The PDK used here is IHP SG13G2 with a modified .lib file: the timing, capacitance and power values were changed, while the .lef, .gds and wire RC files are unchanged. All results below are for the modified .lib, and differ from what the original PDK gives.

**src/rtl/nwg_pkg.sv**
```systemverilog
// Shared types for the nwg word packer: the 12-bit packed word, the 3-bit lane value
// and the number of beats that make up one word.
package nwg_pkg;

    typedef logic [1:3][2:1][0:1] nwg_t;
    typedef logic [1:1][1:1][4:2] lane_t;

    localparam int NWG_BEATS = 6;

endpackage

```
**src/rtl/nwg_packer.sv**
```systemverilog
// Packs six 2-bit beats into one nwg_t word, MSB element first, and hands the word
// plus its lane values downstream through a single valid/ready output register.
module nwg_packer
    import nwg_pkg::*;
#(
    parameter int CNT_W = 8
) (
    input  logic             clk,
    input  logic             rst_n,
    input  logic             in_valid,
    output logic             in_ready,
    input  logic [0:1]       in_beat,
    input  lane_t            in_lane   [2:3],
    input  logic             in_flush,
    output nwg_t             nwg,
    output lane_t            lqywimfag [2:3],
    output logic             out_valid,
    input  logic             out_ready,
    output logic [CNT_W-1:0] word_cnt
);

    localparam logic [2:0] LAST_IDX = 3'(NWG_BEATS - 1);

    logic [2:0]       beat_idx_q, beat_idx_d;
    nwg_t             acc_q, acc_d;
    nwg_t             nwg_q, nwg_d;
    lane_t            lane_q [2:3];
    lane_t            lane_d [2:3];
    logic             out_valid_q, out_valid_d;
    logic [CNT_W-1:0] word_cnt_q, word_cnt_d;

    logic       accept;
    logic       last_beat;
    logic       drain;
    logic [1:0] row_sel;
    logic [1:0] col_sel;

    // Only the closing beat can stall: it needs the output register free or draining.
    assign in_ready = !rst_n || !(beat_idx_q == LAST_IDX && out_valid_q && !out_ready);

    assign accept    = in_valid && in_ready && !in_flush;
    assign last_beat = accept && (beat_idx_q == LAST_IDX);
    assign drain     = out_valid_q && out_ready;
    assign row_sel   = beat_idx_q[2:1] + 2'd1;
    assign col_sel   = beat_idx_q[0] ? 2'd1 : 2'd2;

    always_comb begin
        beat_idx_d  = beat_idx_q;
        acc_d       = acc_q;
        nwg_d       = nwg_q;
        lane_d      = lane_q;
        out_valid_d = out_valid_q;
        word_cnt_d  = word_cnt_q;

        if (in_flush) begin
            beat_idx_d = 3'd0;
            acc_d      = '0;
        end else if (accept) begin
            acc_d[row_sel][col_sel] = in_beat;
            beat_idx_d = last_beat ? 3'd0 : beat_idx_q + 3'd1;
        end

        if (last_beat) begin
            nwg_d       = acc_d;
            lane_d      = in_lane;
            out_valid_d = 1'b1;
        end else if (drain) begin
            out_valid_d = 1'b0;
        end

        if (drain) begin
            word_cnt_d = word_cnt_q + CNT_W'(1);
        end
    end

    always_ff @(posedge clk) begin
        if (!rst_n) begin
            beat_idx_q  <= 3'd0;
            acc_q       <= '0;
            nwg_q       <= '0;
            lane_q[2]   <= '0;
            lane_q[3]   <= '0;
            out_valid_q <= 1'b0;
            word_cnt_q  <= '0;
        end else begin
            beat_idx_q  <= beat_idx_d;
            acc_q       <= acc_d;
            nwg_q       <= nwg_d;
            lane_q      <= lane_d;
            out_valid_q <= out_valid_d;
            word_cnt_q  <= word_cnt_d;
        end
    end

    assign nwg       = nwg_q;
    assign lqywimfag = lane_q;
    assign out_valid = out_valid_q;
    assign word_cnt  = word_cnt_q;

endmodule

```
**config.mk**
```make
export PLATFORM = ihp-sg13g2
export DESIGN_NAME = nwg_packer
export DESIGN_NICKNAME = d
export VERILOG_FILES = /design/src/rtl/nwg_pkg.sv /design/src/rtl/nwg_packer.sv
export SDC_FILE = /design/constraint.sdc
export NUM_CORES = 1
export LEC_CHECK = 0
export BUFFER_PORTS_ARGS = -buffer_cell sg13g2_buf_2
export CAP_MARGIN = 10
export CORE_AREA = 20 20 127 130
export DETAILED_ROUTE_END_ITERATION = 10
export DIE_AREA = 0 0 147 150
export HOLD_SLACK_MARGIN = 0.15
export LIB_FILES = /design/modified/sg13g2_stdcell_typ_1p20V_25C.lib
export PLACE_DENSITY = 0.54
export RECOVER_POWER = 50
export SLEW_MARGIN = 20
export SYNTH_ARGS = -nofsm -noshare
export SYNTH_HDL_FRONTEND = slang
export SYNTH_SLANG_ARGS = --single-unit
```
**constraint.sdc**
```tcl
create_clock -name clk -period 2.07 [get_ports clk]
set_input_delay 0 -clock clk [delete_from_list [all_inputs] [get_ports clk]]
set_output_delay 0 -clock clk [all_outputs]
set_load 0.1 [all_outputs]
```
**ihp-sg13g2_excerpts/config.mk**
```make
# Some lines of ihp-sg13g2/config.mk
# A value set with ?= is a default, which the design's own settings replace.
export DONT_USE_CELLS += \
sg13g2_lgcp_1 \
sg13g2_sighold \
sg13g2_slgcp_1 \
sg13g2_dfrbp_2
export CORE_MARGIN ?= 17.5
export PLACE_DENSITY ?= 0.65
export MIN_ROUTING_LAYER    ?= Metal2
export MAX_ROUTING_LAYER    ?= Metal5
```
**ihp-sg13g2_excerpts/tech.lef**
```lef
# Some lines of ihp-sg13g2/lef/sg13g2_tech.lef
LAYER Metal2
  TYPE ROUTING ;
  DIRECTION VERTICAL ;
  PITCH 0.48 ;
  WIDTH 0.20 ;
END Metal2
LAYER Metal3
  TYPE ROUTING ;
  DIRECTION HORIZONTAL ;
  PITCH 0.42 ;
  WIDTH 0.20 ;
END Metal3
LAYER Metal4
  TYPE ROUTING ;
  DIRECTION VERTICAL ;
  PITCH 0.48 ;
  WIDTH 0.20 ;
END Metal4
LAYER Metal5
  TYPE ROUTING ;
  DIRECTION HORIZONTAL ;
  PITCH 0.42 ;
  WIDTH 0.20 ;
END Metal5
# Some lines of ihp-sg13g2/lef/sg13g2_stdcell.lef
SITE CoreSite
  CLASS CORE ;
  SIZE 0.48 BY 3.78 ;
END CoreSite
```
**ihp-sg13g2_excerpts/setRC.tcl**
```tcl
# Some lines of ihp-sg13g2/setRC.tcl
# kohm/um and pF/um, for estimates until the routed wires are extracted.
set_layer_rc -layer Metal2 -resistance 2.53519E-03 -capacitance 1.69121E-04
set_layer_rc -layer Metal3 -resistance 1.54329E-03 -capacitance 1.82832E-04
set_layer_rc -layer Metal4 -resistance 6.31424E-04 -capacitance 1.66454E-04
set_layer_rc -layer Metal5 -resistance 6.84051E-04 -capacitance 8.57431E-05
set_wire_rc -signal -resistance 2.07259E-03 -capacitance 1.73072E-04
set_wire_rc -clock -resistance 2.48603E-03 -capacitance 1.44812E-04
```
**ihp-sg13g2_excerpts/modified/cells.lib**
```liberty
/* modified .lib (not the original values) */
/* An excerpt, not the whole library; the values are the modified ones that the flow read. Cells:
   for some kinds of gate, the type with the most total area after synthesis of run 1. Some cells of
   the worst setup path after synthesis of run 1 are included. Some of that path's arcs have their
   delay table, with only the index points near the path's slews and loads. Further tables are
   examples, with their first few index points only. Everything else is left out. */
/* /design/modified/sg13g2_stdcell_typ_1p20V_25C.lib (modified) */
library (sg13g2_stdcell_typ_1p20V_25C) {
  delay_model : table_lookup;
  capacitive_load_unit (1,pf);
  leakage_power_unit : "1pW";
  time_unit : "1ns";
  voltage_unit : "1V";
  input_threshold_pct_fall : 50;
  input_threshold_pct_rise : 50;
  nom_voltage : 1.2;
  output_threshold_pct_fall : 50;
  output_threshold_pct_rise : 50;
  slew_lower_threshold_pct_fall : 20;
  slew_lower_threshold_pct_rise : 20;
  slew_upper_threshold_pct_fall : 80;
  slew_upper_threshold_pct_rise : 80;
  power_lut_template (POWER_7x7ds1) {
    variable_1 : input_transition_time;
    variable_2 : total_output_net_capacitance;
  }
  lu_table_template (TIMING_DELAY_7x7ds1) {
    variable_1 : input_net_transition;
    variable_2 : total_output_net_capacitance;
  }
  power_lut_template (passive_POWER_7x1ds1) {
    variable_1 : input_transition_time;
  }
  cell (sg13g2_a21oi_1) {
    area : 9.072;
    cell_leakage_power : 151.11;
    pin (Y) {
      direction : "output";
      function : "!((A1*A2)+B1)";
      max_capacitance : 0.3;
      timing () {
        related_pin : "A2";
        timing_sense : negative_unate;
        timing_type : combinational;
        cell_rise (TIMING_DELAY_7x7ds1) {
          index_1 ("0.0966, 0.174");
          index_2 ("0.001, 0.0234");
          values ( \
            "0.124687, 0.329456", \
            "0.150204, 0.371214" \
          );
        }
      }
    }
    pin (A1) {
      direction : "input";
      capacitance : 0.00283308;
    }
    pin (A2) {
      direction : "input";
      capacitance : 0.00286652;
    }
    pin (B1) {
      direction : "input";
      capacitance : 0.00270559;
    }
  }
  cell (sg13g2_and2_1) {
    area : 9.072;
    cell_leakage_power : 111.464;
    pin (X) {
      direction : "output";
      function : "(A*B)";
      max_capacitance : 0.3;
      timing () {
        related_pin : "A";
        timing_sense : positive_unate;
        timing_type : combinational;
        cell_rise (TIMING_DELAY_7x7ds1) {
          index_1 ("0.0186, 0.0966, 0.174");
          index_2 ("0.001, 0.0234");
          values ( \
            "0.0901646, 0.183712", \
            "0.133943, 0.228813", \
            "0.162671, 0.258665" \
          );
        }
      }
    }
    pin (A) {
      direction : "input";
      capacitance : 0.00284767;
    }
    pin (B) {
      direction : "input";
      capacitance : 0.00284045;
    }
  }
  cell (sg13g2_buf_8) {
    area : 23.5872;
    cell_leakage_power : 595.713;
    pin (X) {
      direction : "output";
      function : "A";
      max_capacitance : 2.4;
      timing () {
        related_pin : "A";
        timing_sense : positive_unate;
        timing_type : combinational;
        cell_rise (TIMING_DELAY_7x7ds1) {
          index_1 ("0.6408, 1.263, 2.5074");
          index_2 ("0.001, 0.1872, 0.312");
          values ( \
            "0.326643, 0.471542, 0.540076", \
            "0.433909, 0.607191, 0.67484", \
            "0.578705, 0.784854, 0.864366" \
          );
        }
      }
    }
    pin (A) {
      direction : "input";
      capacitance : 0.0108785;
    }
  }
  cell (sg13g2_dfrbpq_1) {
    area : 48.9888;
    cell_leakage_power : 469.675;
    pin (Q) {
      direction : "output";
      function : "IQ";
      max_capacitance : 0.3;
      timing () {
        related_pin : "CLK";
        timing_sense : non_unate;
        timing_type : rising_edge;
        cell_rise (TIMING_DELAY_7x7ds1) {
          index_1 ("0.0186, 0.0966");
          index_2 ("0.108, 0.18, 0.3");
          values ( \
            "0.761994, 1.09462, 1.64874", \
            "0.825426, 1.15826, 1.71347" \
          );
        }
      }
    }
    pin (CLK) {
      direction : "input";
      capacitance : 0.00362828;
      internal_power () {
        rise_power (passive_POWER_7x1ds1) {
          index_1 ("0.0186, 0.0966");
          values ( \
            "0.0154655, 0.0149247" \
          );
        }
      }
    }
    pin (D) {
      direction : "input";
      capacitance : 0.0018597;
    }
    pin (RESET_B) {
      direction : "input";
      capacitance : 0.00666352;
    }
    ff (IQ,IQN) {
      clear : "RESET_B'";
      clocked_on : "CLK";
      next_state : "D";
    }
  }
  cell (sg13g2_inv_1) {
    area : 5.4432;
    cell_leakage_power : 37.8019;
    pin (Y) {
      direction : "output";
      function : "!(A)";
      max_capacitance : 0.3;
      timing () {
        related_pin : "A";
        timing_sense : negative_unate;
        timing_type : combinational;
        cell_rise (TIMING_DELAY_7x7ds1) {
          index_1 ("0.0186, 0.0966");
          index_2 ("0.001, 0.0234");
          values ( \
            "0.0250889, 0.103574", \
            "0.0485967, 0.155402" \
          );
        }
      }
    }
    pin (A) {
      direction : "input";
      capacitance : 0.00326889;
    }
  }
  cell (sg13g2_mux2_1) {
    area : 18.144;
    cell_leakage_power : 317.777;
    pin (X) {
      direction : "output";
      function : "(!S*A0)+(S*A1)";
      max_capacitance : 0.3;
      timing () {
        related_pin : "A0";
        timing_sense : positive_unate;
        timing_type : combinational;
        cell_rise (TIMING_DELAY_7x7ds1) {
          index_1 ("0.0186, 0.0966");
          index_2 ("0.001, 0.0234");
          values ( \
            "0.13764, 0.260673", \
            "0.199511, 0.323124" \
          );
        }
      }
      internal_power () {
        related_pin : "S";
        rise_power (POWER_7x7ds1) {
          index_1 ("0.0186, 0.0966");
          index_2 ("0.001, 0.0234, 0.039");
          values ( \
            "0.00962138, 0.0100248, 0.010054", \
            "0.00952456, 0.00990753, 0.00996944" \
          );
        }
      }
    }
    pin (A0) {
      direction : "input";
      capacitance : 0.0035313;
    }
    pin (A1) {
      direction : "input";
      capacitance : 0.00366345;
    }
    pin (S) {
      direction : "input";
      capacitance : 0.00641389;
    }
  }
  cell (sg13g2_nand2_1) {
    area : 7.2576;
    cell_leakage_power : 63.3716;
    pin (Y) {
      direction : "output";
      function : "!(A*B)";
      max_capacitance : 0.3;
    }
    pin (A) {
      direction : "input";
      capacitance : 0.00331882;
    }
    pin (B) {
      direction : "input";
      capacitance : 0.00342484;
    }
  }
  cell (sg13g2_nand2_2) {
    area : 10.8864;
    pin (Y) {
      direction : "output";
      function : "!(A*B)";
      max_capacitance : 0.6;
      timing () {
        related_pin : "B";
        timing_sense : negative_unate;
        timing_type : combinational;
        cell_fall (TIMING_DELAY_7x7ds1) {
          index_1 ("0.0966, 0.174");
          index_2 ("0.001, 0.0468, 0.078");
          values ( \
            "0.0917688, 0.272245, 0.379778", \
            "0.113162, 0.322725, 0.43513" \
          );
        }
      }
    }
    pin (A) {
      direction : "input";
      capacitance : 0.00643036;
    }
    pin (B) {
      direction : "input";
      capacitance : 0.0065701;
    }
  }
  cell (sg13g2_nor2_1) {
    area : 7.2576;
    cell_leakage_power : 55.5587;
    pin (Y) {
      direction : "output";
      function : "!(A+B)";
      max_capacitance : 0.3;
      internal_power () {
        related_pin : "B";
        rise_power (POWER_7x7ds1) {
          index_1 ("0.0186, 0.0966, 0.174");
          index_2 ("0.001, 0.0234");
          values ( \
            "0.0025335, 0.00300736", \
            "0.00243888, 0.00272008", \
            "0.00261365, 0.00269499" \
          );
        }
      }
    }
    pin (A) {
      direction : "input";
      capacitance : 0.00346638;
    }
    pin (B) {
      direction : "input";
      capacitance : 0.00332773;
    }
  }
  cell (sg13g2_nor2b_2) {
    area : 12.7008;
    pin (Y) {
      direction : "output";
      function : "!(A+!B_N)";
      max_capacitance : 0.6;
      timing () {
        related_pin : "B_N";
        timing_sense : positive_unate;
        timing_type : combinational;
        cell_rise (TIMING_DELAY_7x7ds1) {
          index_1 ("0.6408, 1.263");
          index_2 ("0.001, 0.0468");
          values ( \
            "0.365991, 0.592464", \
            "0.475963, 0.718316" \
          );
        }
      }
    }
    pin (A) {
      direction : "input";
      capacitance : 0.00646568;
    }
    pin (B_N) {
      direction : "input";
      capacitance : 0.00305574;
    }
  }
  cell (sg13g2_o21ai_1) {
    area : 9.072;
    cell_leakage_power : 119.042;
    pin (Y) {
      direction : "output";
      function : "!((A1+A2)*B1)";
      max_capacitance : 0.3;
      timing () {
        related_pin : "A1";
        timing_sense : negative_unate;
        timing_type : combinational;
        cell_rise (TIMING_DELAY_7x7ds1) {
          index_1 ("0.0186, 0.0966, 0.174");
          index_2 ("0.001, 0.0234, 0.039");
          values ( \
            "0.124994, 0.418182, 0.61894", \
            "0.178301, 0.47878, 0.680067", \
            "0.212963, 0.530641, 0.732664" \
          );
        }
      }
    }
    pin (A1) {
      direction : "input";
      capacitance : 0.00357384;
    }
    pin (A2) {
      direction : "input";
      capacitance : 0.00354104;
    }
    pin (B1) {
      direction : "input";
      capacitance : 0.00340221;
    }
  }
  cell (sg13g2_or3_2) {
    area : 14.5152;
    cell_leakage_power : 107.343;
    pin (X) {
      direction : "output";
      function : "(A+B+C)";
      max_capacitance : 0.6;
      timing () {
        related_pin : "A";
        timing_sense : positive_unate;
        timing_type : combinational;
        cell_rise (TIMING_DELAY_7x7ds1) {
          index_1 ("0.0186, 0.0966");
          index_2 ("0.001, 0.0468, 0.078");
          values ( \
            "0.0848943, 0.168864, 0.21894", \
            "0.134799, 0.219574, 0.269506" \
          );
        }
      }
    }
    pin (A) {
      direction : "input";
      capacitance : 0.00268912;
    }
    pin (B) {
      direction : "input";
      capacitance : 0.0026224;
    }
    pin (C) {
      direction : "input";
      capacitance : 0.00249258;
    }
  }
  cell (sg13g2_tiehi) {
    area : 7.2576;
    cell_leakage_power : 69.0987;
    pin (L_HI) {
      direction : "output";
      function : "1";
    }
  }
  cell (sg13g2_xor2_1) {
    area : 14.5152;
    cell_leakage_power : 116.435;
    pin (X) {
      direction : "output";
      function : "(A^B)";
      max_capacitance : 0.3;
      timing () {
        related_pin : "A";
        timing_sense : non_unate;
        timing_type : combinational;
        cell_rise (TIMING_DELAY_7x7ds1) {
          index_1 ("0.0186, 0.0966");
          index_2 ("0.001, 0.0234, 0.039");
          values ( \
            "0.0675351, 0.219267, 0.323188", \
            "0.100441, 0.257332, 0.361591" \
          );
        }
      }
    }
    pin (A) {
      direction : "input";
      capacitance : 0.00563036;
    }
    pin (B) {
      direction : "input";
      capacitance : 0.0050329;
    }
  }
}
```
The following results are with the modified .lib, not the original.
### Cells and area after synthesis of run 1, for the excerpt's cell types

Instances and area
* dfrbpq_1: count 40, total area 1959.6 sq um
* nor2_1: count 26, total area 188.7 sq um
* mux2_1: count 10, total area 181.4 sq um
* nand2_1: count 18, total area 130.6 sq um
* a21oi_1: count 13, total area 117.9 sq um
* and2_1: count 11, total area 99.8 sq um
* xor2_1: count 6, total area 87.1 sq um
* nand2_2: count 7, total area 76.2 sq um
* o21ai_1: count 7, total area 63.5 sq um
* buf_8: count 2, total area 47.2 sq um
* nor2b_2: count 2, total area 25.4 sq um
* inv_1: count 3, total area 16.3 sq um
* or3_2: count 1, total area 14.5 sq um
* tiehi: count 1, total area 7.3 sq um
* other types (13): count 26, total area 297.6 sq um
* all cells: count 173, total area 3313.1 sq um

### Slew, load and delay along the worst setup path after synthesis of run 1

Ideal clock, no wire load.

* kind: reg-to-reg
* launch clock arrival: 0.0000 ns

Arcs
* dfrbpq_1: arc CLK -> Q, transitions rise -> rise, slew at the input 0.0000 ns, fanout 5, load capacitance 0.1129 pF, arc delay 0.7695 ns, arrival at the output 0.7695 ns
* nor2b_2: arc B_N -> Y, transitions rise -> rise, slew at the input 0.7714 ns, fanout 2, load capacitance 0.0070 pF, arc delay 0.4194 ns, arrival at the output 1.1889 ns
* nand4_1: arc C -> Y, transitions rise -> fall, slew at the input 0.1007 ns, fanout 5, load capacitance 0.1122 pF, arc delay 1.5773 ns, arrival at the output 2.7662 ns
* nand3_1: arc B -> Y, transitions fall -> rise, slew at the input 1.9267 ns, fanout 2, load capacitance 0.0221 pF, arc delay 0.7330 ns, arrival at the output 3.4992 ns
* buf_8: arc A -> X, transitions rise -> rise, slew at the input 0.7038 ns, fanout 9, load capacitance 0.0610 pF, arc delay 0.3852 ns, arrival at the output 3.8843 ns
* nand2_2: arc B -> Y, transitions rise -> fall, slew at the input 0.1090 ns, fanout 1, load capacitance 0.0028 pF, arc delay 0.1026 ns, arrival at the output 3.9869 ns
* a21oi_1: arc A2 -> Y, transitions fall -> rise, slew at the input 0.1644 ns, fanout 1, load capacitance 0.0018 pF, arc delay 0.1553 ns, arrival at the output 4.1422 ns

* data arrival time: 4.1422 ns
* required time: 1.8354 ns
* path slack: -2.3069 ns

The following results are with the modified .lib, not the original.
==> flow_summary.yaml, run 1 <==
clock_tree:
  htreeDepth: 3
  root_buffer: "buf_4"
  clkSinkCount: 40
  cts_tree: "done"
  cts_made_buffers: 9
  clk_latency_ns: 0.42
  clock_path_buffers: 2
  cts.clk_slew.worst_paths_ns: 0.08
synth:
  synth.distinct_cells: 27
  ys_warn_count: 1
  syn_area_per_cell_um2: 19.2
  ys_ff_latch: 40
  yosysTopAreaCell: "dfrbpq_1"
  synthFlopType: "dfrbpq_1"
  synth_top_area_share_pct: 59.1
  yosysMostFrequentCell: "dfrbpq_1"
  synth_common_cells: "40 x dfrbpq_1, 26 x nor2_1, 18 x nand2_1"
  syn_inst: 173
  ys_seq_area_share_pct: 59.1
  synthTopCellsByArea: "dfrbpq_1 59%, nor2_1 5.7%, mux2_1 5.5%"
  syn_area_um2: 3310
layout:
  drive_above_1_share_pct: 22.1
  seq_area_um2: 1970
  area_growth_pct: 37.5
  n_antenna_cell: 0
  nNetsFinal: 309
  finalInstanceArea_um2: 4550
  final_core_util_pct: 40.4
  multi_input_area_um2: 1300
  fillers: 722
floorplanning:
  tap_cells: 0
  dieArea_um2: 22100
  die_width_um: 147
  die_h_um: 150
  ios: 41
  core_region_area_um2: 11300
  num_rows: 28
  start_util_pct: 29.4
timing:
  finalCritPeriodShare_pct: 96.4
  fanout_violations: 0
  slew_violations: 0
  slew_headroom_pct: 72.4
  rsz0062_at_grt: "yes"
  tightest_slew_ns: 0.691
  finalSetupViolCount: 0
  fin_skew_ns: 0.0125
  fin_crit_ns: 2.00
  fmax_mhz: 501
  hold_viol_final: 0
critical_path:
  cpLargestDelayFamily: "simple AND/OR/NAND/NOR gates"
  cp.required_ns: 2.26
  slowest_delay_ns: 0.38
  critPathCaptureType: "flip-flop"
  crit_type: "flip-flop to flip-flop"
  crit_path_top_delay_cell: "dfrbpq_2"
  path_cells: "nand3b_1 -> inv_1 -> nand3_1 -> buf_8 -> buf_1 -> nor2_2 -> nor3_2"
  start_kind: "flip-flop"
  crit_fanout: 7
  cp.arrival_ns: 2.19
  critPathBufInv: 3
global_routing:
  grt_pass1_wl_mm: 9.52
  grt_pass1_vias: 1506
  grt_usage_pct: 4.00
  grt_max_degree: 9
  antenna_found_initial: 0
  overflow: 0
pwr:
  powerDensity_nw_per_um2: 449
  p_leak_nw: 505
  ir_drop_mv: 2.44
place:
  dpl.hpwl_mm: 4.64
  portBuffers: 40
  gp_congestion: 0.495
  dpl_cell_area_um2: 4090
drt:
  via_count: 1404
  totalWireLength_mm: 6.15
  ant_nets: 0
  avgRoutedWirePerCell_um: 20.6
  wl_metal4_um: 0
  post_drt_via_cell_ratio: 4.70
  routedLengthmetal2_mm: 3.33
  drtPass1Iterations: 4
  drtIter0Drc: 45
  drc: 0
  wl_metal3_mm: 2.83
min_path:
  hold_path_class: "primary input to flip-flop"
run:
  cap_violations: 0
outcome:
  status: "finished, final reports clean"
==> what timing repair did <==
action	in CTS	in global routing
endpoints found under the setup margin	15	21
gates resized for setup	1	17
setup buffers	0	8
hold buffers	12	0
hold endpoints to repair	21	0
pin swaps	1	4
==> placed cells by master, fill, tap and decap left out, drive strengths merged <==
cell type     n
a21oi        13
nor4          2
tiehi        40
xnor2         2
nand2b        2
nor3          3
nand3         4
or3           1
nand3b        2
and3          1
and4          2
inv           3
mux2         10
nor2b         2
dfrbpq       40
o21ai         7
nand4         1
buf          82
xor2          6
nor2         28
and2         11
nand2        25
dlygate4sd3  12
==> power by group <==
part           total, mW  internal [mW]  switching, mW
Combinational     0.0745         0.0423         0.0322
Clock              0.522          0.306          0.216
Sequential          1.45           1.45       0.000979
==> flip-flops by register name (all words and copies together), names as in the netlist <==
| signal | flops |
|---|---|
| lqywimfag | 6 |
| acc_q | 10 |
| word_cnt | 8 |
| beat_idx_q | 3 |
| out_valid | 1 |
| nwg | 12 |
==> logic make-up after synthesis <==
logic type	Yosys count	synth area share, %
DFF	40	59.1
xor gates and xnor gates	8	3.50
buffers and inverters	10	3.45
AOI/OAI and AO/OA	20	5.48
and+or+nand+nor	84	22.7
muxes	10	5.48
other	1	0.219
==> per-layer routing <==
metal / GRT usage (%) / vias up / part of all wire [%]
Metal1: - / 813 / -
Metal5: 0 / - / 0
Metal3: 6.53 / 0 / 46
Metal2: 9.91 / 591 / 54
Metal4: 0 / 0 / 0
==> metrics by stage <==
| step | worst slack [ns] | power, mW | TNS, ns | std cells | hold WS [ns] |
|---|---|---|---|---|---|
| floorplan | -1.98 | 1.51 | -39.30 | 212 | 0.173 |
| global placement | 0.0949 | 1.53 | 0 | 265 | 0.311 |
| detailed placement | 0.00686 | 1.53 | 0 | 265 | 0.311 |
| CTS | 0.00384 | 2.06 | 0 | 291 | 0.480 |
| global route | -0.107 | 2.10 | -0.978 | 299 | 0.495 |
| finish | 0.0740 | 2.05 | 0 | 299 | 0.502 |
==> worst register-to-register path: cells and delay by family (launching register included) <==
family	cells	stage delay, ns
and+or+nand+nor	4	0.79
buffers and inverters	3	0.60
DFF	1	0.38
==> layout make-up <==
| cell class | count | area share [%] |
|---|---|---|
| clock buffers | 14 | 3.67 |
| flip-flops and latches | 40 | 43.2 |
| inverters | 3 | 0.359 |
| tie cells | 40 | 6.37 |
| repair buffers | 80 | 17.8 |
| multi-input cells | 122 | 28.5 |
==> worst paths after layout <==
kind / start / to / slack [ns] / cells after the start
worst max-delay path: beat_idx_q[0] / nwg[2] / 0.07 / 7
worst min-delay path: in_lane[1] / lqywimfag[1] / 0.50 / 4
worst max register to register: beat_idx_q[0] / nwg[2] / 0.07 / 7
worst min register to register: lqywimfag[1] / lqywimfag[1] / 0.54 / 2
Note: power is estimated with default switching activity, not from simulation.
==> inputs of run 2 (changes only) <==
--- a/config.mk
+++ b/config.mk
@@ -14,2 +14,3 @@
 export LIB_FILES = /design/modified/sg13g2_stdcell_typ_1p20V_25C.lib
+export MAX_ROUTING_LAYER = Metal4
 export PLACE_DENSITY = 0.54
--- a/constraint.sdc
+++ b/constraint.sdc
@@ -3,2 +3,2 @@
 set_output_delay 0 -clock clk [all_outputs]
-set_load 0.1 [all_outputs]
+set_load 0.005 [all_outputs]
The following results are with the modified .lib, not the original.
==> run 2 against run 1 <==
Non-clock buffer count shrank 5. Die area did not move. Sequential cell count stayed put. First-iteration DRC count shrank 6.7%. Sequential share of layout area rose by 0.92 points. Wire length is 3.0% lower. Clock skew fell by 0.00085 ns. Clock power up 4%. Global-route usage grew 1.5 points. Hold slack got worse by 0.0053 ns. Combinational power shrank 2%. Core utilization down 0.95 points.
==> flow_summary.yaml, run 2 (same netlist as run 1, synthesis figures left out) <==
outcome:
  status: "finished, final reports clean"
critical_path:
  crit_type: "flip-flop to flip-flop"
  cp.required_ns: 2.30
  critPathCaptureType: "flip-flop"
  crit_fanout: 4
  start_kind: "flip-flop"
  cp.arrival_ns: 2.23
drt:
  top_layer: "Metal4"
  drtIter0Drc: 42
  drc: 0
  totalWireLength_mm: 5.97
  ant_nets: 0
  via_count: 1452
  wl_metal3_mm: 2.79
  wl_metal4_um: 64
  post_drt_via_cell_ratio: 4.91
  drtPass1Iterations: 4
  routedLengthmetal2_mm: 3.11
  avgRoutedWirePerCell_um: 20.2
place:
  pre_cts_ws_ns: 0.0298
  portBuffers: 40
  gp_congestion: 0.604
  dpl.hpwl_mm: 4.53
pwr:
  p_int_mw: 1.81
  ir_drop_mv: 3.32
  powerDensity_nw_per_um2: 464
  finalPower_mw: 2.06
  power.switching_mw: 0.249
  sw_frac_of_total_pct: 12.1
  p_leak_nw: 508
  seqPwrFrac_pct: 70.2
  comb_power_share_pct: 3.5
  power_frac_clock_pct: 26.2
layout:
  area_growth_pct: 34.2
  layout.cells.most_common_list: "40 x tiehi, 38 x dfrbpq_1, 34 x buf_1, 32 x buf_2, 26 x nor2_1"
  layout_commonest_cell: "tiehi"
  drive_above_1_share_pct: 21.3
  n_antenna_cell: 0
  nNetsFinal: 304
  largest_register_ffs: 12
global_routing:
  antenna_found_initial: 0
  grt_pass1_wl_mm: 9.41
  grt_max_degree: 9
  grt_usage_pct: 5.49
  grt_pass1_vias: 1547
  overflow: 0
timing:
  slew_violations: 0
  fanout_violations: 0
  whs_ns: 0.496
  fin_skew_ns: 0.0117
  fin_crit_ns: 2.00
  fin_ws_ns: 0.0725
  finalSetupViolCount: 0
  fmax_mhz: 501
  finalCritPeriodShare_pct: 96.5
  rsz0062_at_grt: "yes"
  slew_headroom_pct: 77.7
  tightest_slew_ns: 0.558
  hold_viol_final: 0
clock_tree:
  root_buffer: "buf_4"
  cts_made_buffers: 9
  clkSinkCount: 40
  clock_path_buffers: 2
  cts.clk_slew.worst_paths_ns: 0.09
  cts_tree: "done"
  clk_latency_ns: 0.43
  htreeDepth: 3
run:
  cap_violations: 0
floorplanning:
  num_rows: 28
  die_h_um: 150
  start_util_pct: 29.4
  ios: 41
  dieArea_um2: 22100
  core_region_area_um2: 11300
  die_width_um: 147
  tap_cells: 0
min_path:
  hold_path_class: "primary input to flip-flop"
[run 2: worst max-delay path, stage by stage, from the launching register on]
cell and delay (ns):
dfrbpq_2 0.37, buf_2 0.17, nor4_1 0.54, mux2_1 0.49, nor2_1 0.13, nor2_1 0.10
[run 2: worst paths after layout]
| kind | cells after the start | startpoint | endpoint | slack, ns |
|---|---|---|---|---|
| setup / recovery | 5 | beat_idx_q[0] | nwg[7] | 0.07 |
| setup reg to reg | 5 | beat_idx_q[0] | nwg[7] | 0.07 |
| hold reg to reg | 1 | beat_idx_q[0] | beat_idx_q[0] | 0.53 |
| hold / removal | 4 | in_lane[3] | lqywimfag[3] | 0.50 |
[run 2: cell type report]
cell class	count	area (um2)
fillers	745	6830
flip-flops and latches	40	1960
multi-input cells	122	1240
repair buffers	75	758
tie cells	40	290
clock buffers	16	181
inverters	3	16.3
[run 2: repair_timing]
item,4_1_cts,5_1_grt
endpoints found under the setup margin,12,18
pin swaps,1,4
hold buffers,12,0
setup buffers,0,3
endpoints found under the hold margin,16,0
gates resized for setup,1,7
[run 2: per-layer routing]
layer / GRT usage, % / vias up
Metal5: - / -
Metal2: 9.86 / 632
Metal1: - / 806
Metal3: 6.31 / 14
Metal4: 0 / 0
[run 2: power groups by stage]
| stage | registers (mW) | logic [mW] | clock network, mW |
|---|---|---|---|
| 2_1_floorplan | 1.48 | 0.0242 | 0 |
| 3_3_place_gp | 1.48 | 0.0500 | 0 |
| 3_5_place_dp | 1.48 | 0.0498 | 0 |
| 4_1_cts | 1.45 | 0.0719 | 0.560 |
| 5_1_grt | 1.44 | 0.0784 | 0.591 |
| 6_report | 1.45 | 0.0727 | 0.541 |
[run 2: per-stage QoR]
step / std cells / area (um2) / utilization, % / TNS (ns)
after floorplan: 212 / 3600 / - / 0
after global placement: 265 / 4020 / 35.7 / -0.0138
after detailed placement: 265 / 4020 / 35.7 / 0
after CTS: 293 / 4400 / 39.0 / 0
after global routing: 296 / 4450 / 39.4 / -0.220
final: 296 / 4450 / 39.4 / 0
==> inputs of run 3 (changes only) <==
CELL_PAD_IN_SITES_DETAIL_PLACEMENT = 1   (was unset)
CELL_PAD_IN_SITES_GLOBAL_PLACEMENT = 1   (was unset)
CORE_AREA = 20 20 130 133   (was 20 20 127 130)
DIE_AREA = 0 0 150 153   (was 0 0 147 150)
PLACE_DENSITY = 0.61   (was 0.54)
The following results are with the modified .lib, not the original.
==> run 3 against run 2 <==
Wire length is 9.3% higher. Clock power is 1% higher. Count of clock-buffer cells in the layout stayed put. Via count is 0.62% lower. Largest cell class unchanged. Highest routed layer unchanged.
==> flow_summary.yaml, run 3 (same netlist as run 1, synthesis figures left out) <==
floorplanning:
  dieArea_um2: 23000
  tap_cells: 0
  start_util_pct: 27.6
  ios: 41
  core_region_area_um2: 12000
  die_width_um: 150
  die_h_um: 153
  num_rows: 29
layout:
  largest_register_ffs: 12
  layout.cells.most_common_list: "40 x tiehi, 38 x dfrbpq_1, 38 x buf_1, 31 x buf_2, 23 x nor2_1"
  layout_commonest_cell: "tiehi"
  seq_area_um2: 1960
  drive_above_1_share_pct: 22.0
  n_antenna_cell: 0
  final_core_util_pct: 37.5
  nNetsFinal: 308
  finalInstanceArea_um2: 4500
  area_growth_pct: 35.7
  multi_input_area_um2: 1250
  fillers: 862
drt:
  drtPass1Iterations: 3
  avgRoutedWirePerCell_um: 21.8
  ant_nets: 0
  post_drt_via_cell_ratio: 4.81
  totalWireLength_mm: 6.53
  wl_metal4_um: 9
  via_count: 1443
  routedLengthmetal2_mm: 3.57
  wl_metal3_mm: 2.95
  drtIter0Drc: 38
  drc: 0
clock_tree:
  cts_made_buffers: 9
  root_buffer: "buf_4"
  cts_tree: "done"
  clock_path_buffers: 2
  clk_latency_ns: 0.44
  htreeDepth: 3
  cts.clk_slew.worst_paths_ns: 0.08
  clkSinkCount: 40
critical_path:
  start_kind: "flip-flop"
  cp.arrival_ns: 2.18
  crit_path_top_delay_cell: "dfrbpq_2"
  cp.required_ns: 2.27
  path_cells: "nor2b_2 -> nand4_1 -> nand3_1 -> buf_4 -> nand2_2 -> a21oi_1"
  crit_type: "flip-flop to flip-flop"
  slowest_delay_ns: 0.38
  crit_fanout: 7
  critPathCaptureType: "flip-flop"
timing:
  fin_crit_ns: 1.98
  fanout_violations: 0
  fmax_mhz: 506
  fin_skew_ns: 0.0133
  tns_ns: 0
  hold_viol_final: 0
  slew_violations: 0
  finalCritPeriodShare_pct: 95.5
  slew_headroom_pct: 86.7
  finalSetupViolCount: 0
  tightest_slew_ns: 0.332
  rsz0062_at_grt: "yes"
  fin_ws_ns: 0.0937
outcome:
  status: "finished, final reports clean"
global_routing:
  grt_max_degree: 9
  grt_pass1_wl_mm: 10.3
  antenna_found_initial: 0
  overflow: 0
  grt_pass1_vias: 1608
  grt_usage_pct: 5.72
place:
  pre_cts_ws_ns: 0.0153
  portBuffers: 40
  gp_congestion: 0.598
  dpl.hpwl_mm: 4.96
  dpl_cell_area_um2: 4020
pwr:
  p_leak_nw: 532
  finalPower_mw: 2.07
  powerDensity_nw_per_um2: 461
  ir_drop_mv: 4.04
min_path:
  hold_path_class: "primary input to flip-flop"
run:
  cap_violations: 0
-- run 3: layout make-up --
class                           count  area share [%]
Timing Repair Buffer               79            17.7
Inverter                            3           0.363
Tie cell                           40            6.46
Multi-Input combinational cell    122            27.8
Clock buffer                       16            4.04
Sequential cell                    40            43.7
-- run 3: power breakdown --
part           internal (mW)  switching, mW
logic                 0.0431         0.0326
registers               1.45       0.000721
clock network          0.324          0.223
total                   1.81          0.256
-- run 3: worst max-delay path, delay by kind of cell (launching register included) --
family / cells / cell delay [ns]
AOI/OAI and AO/OA: 1 / 0.14
and+or+nand+nor: 4 / 0.89
buffers and inverters: 1 / 0.33
DFF: 1 / 0.38
-- run 3: worst paths after layout --
path	start	to	slack [ns]	depth (start not counted)
max	beat_idx_q[2]	lqywimfag[3]	0.09	6
min	in_flush	beat_idx_q[1]	0.41	6
max reg2reg	beat_idx_q[2]	lqywimfag[3]	0.09	6
min reg2reg	lqywimfag[4]	lqywimfag[4]	0.55	2
-- run 3: timing repair --
| action | in CTS | in global routing |
|---|---|---|
| endpoints found under the setup margin | 3 | 19 |
| setup buffers | 0 | 5 |
| hold buffers | 13 | 0 |
| pin swaps | 0 | 4 |
| resized for setup | 2 | 17 |
| endpoints found under the hold margin | 19 | 0 |
-- run 3: per-layer routing --
layer	vias up	track usage [%]	part of all wire [%]
Metal1	815	-	-
Metal2	624	10.3	55
Metal3	4	6.62	45
Metal4	0	0	0.14
Metal5	-	-	0
-- run 3: through the flow --
stage	hold slack, ns	std cells
floorplan	0.118	212
global placement	0.311	266
detailed placement	0.311	266
CTS	0.318	295
global route	0.462	300
finish	0.411	300
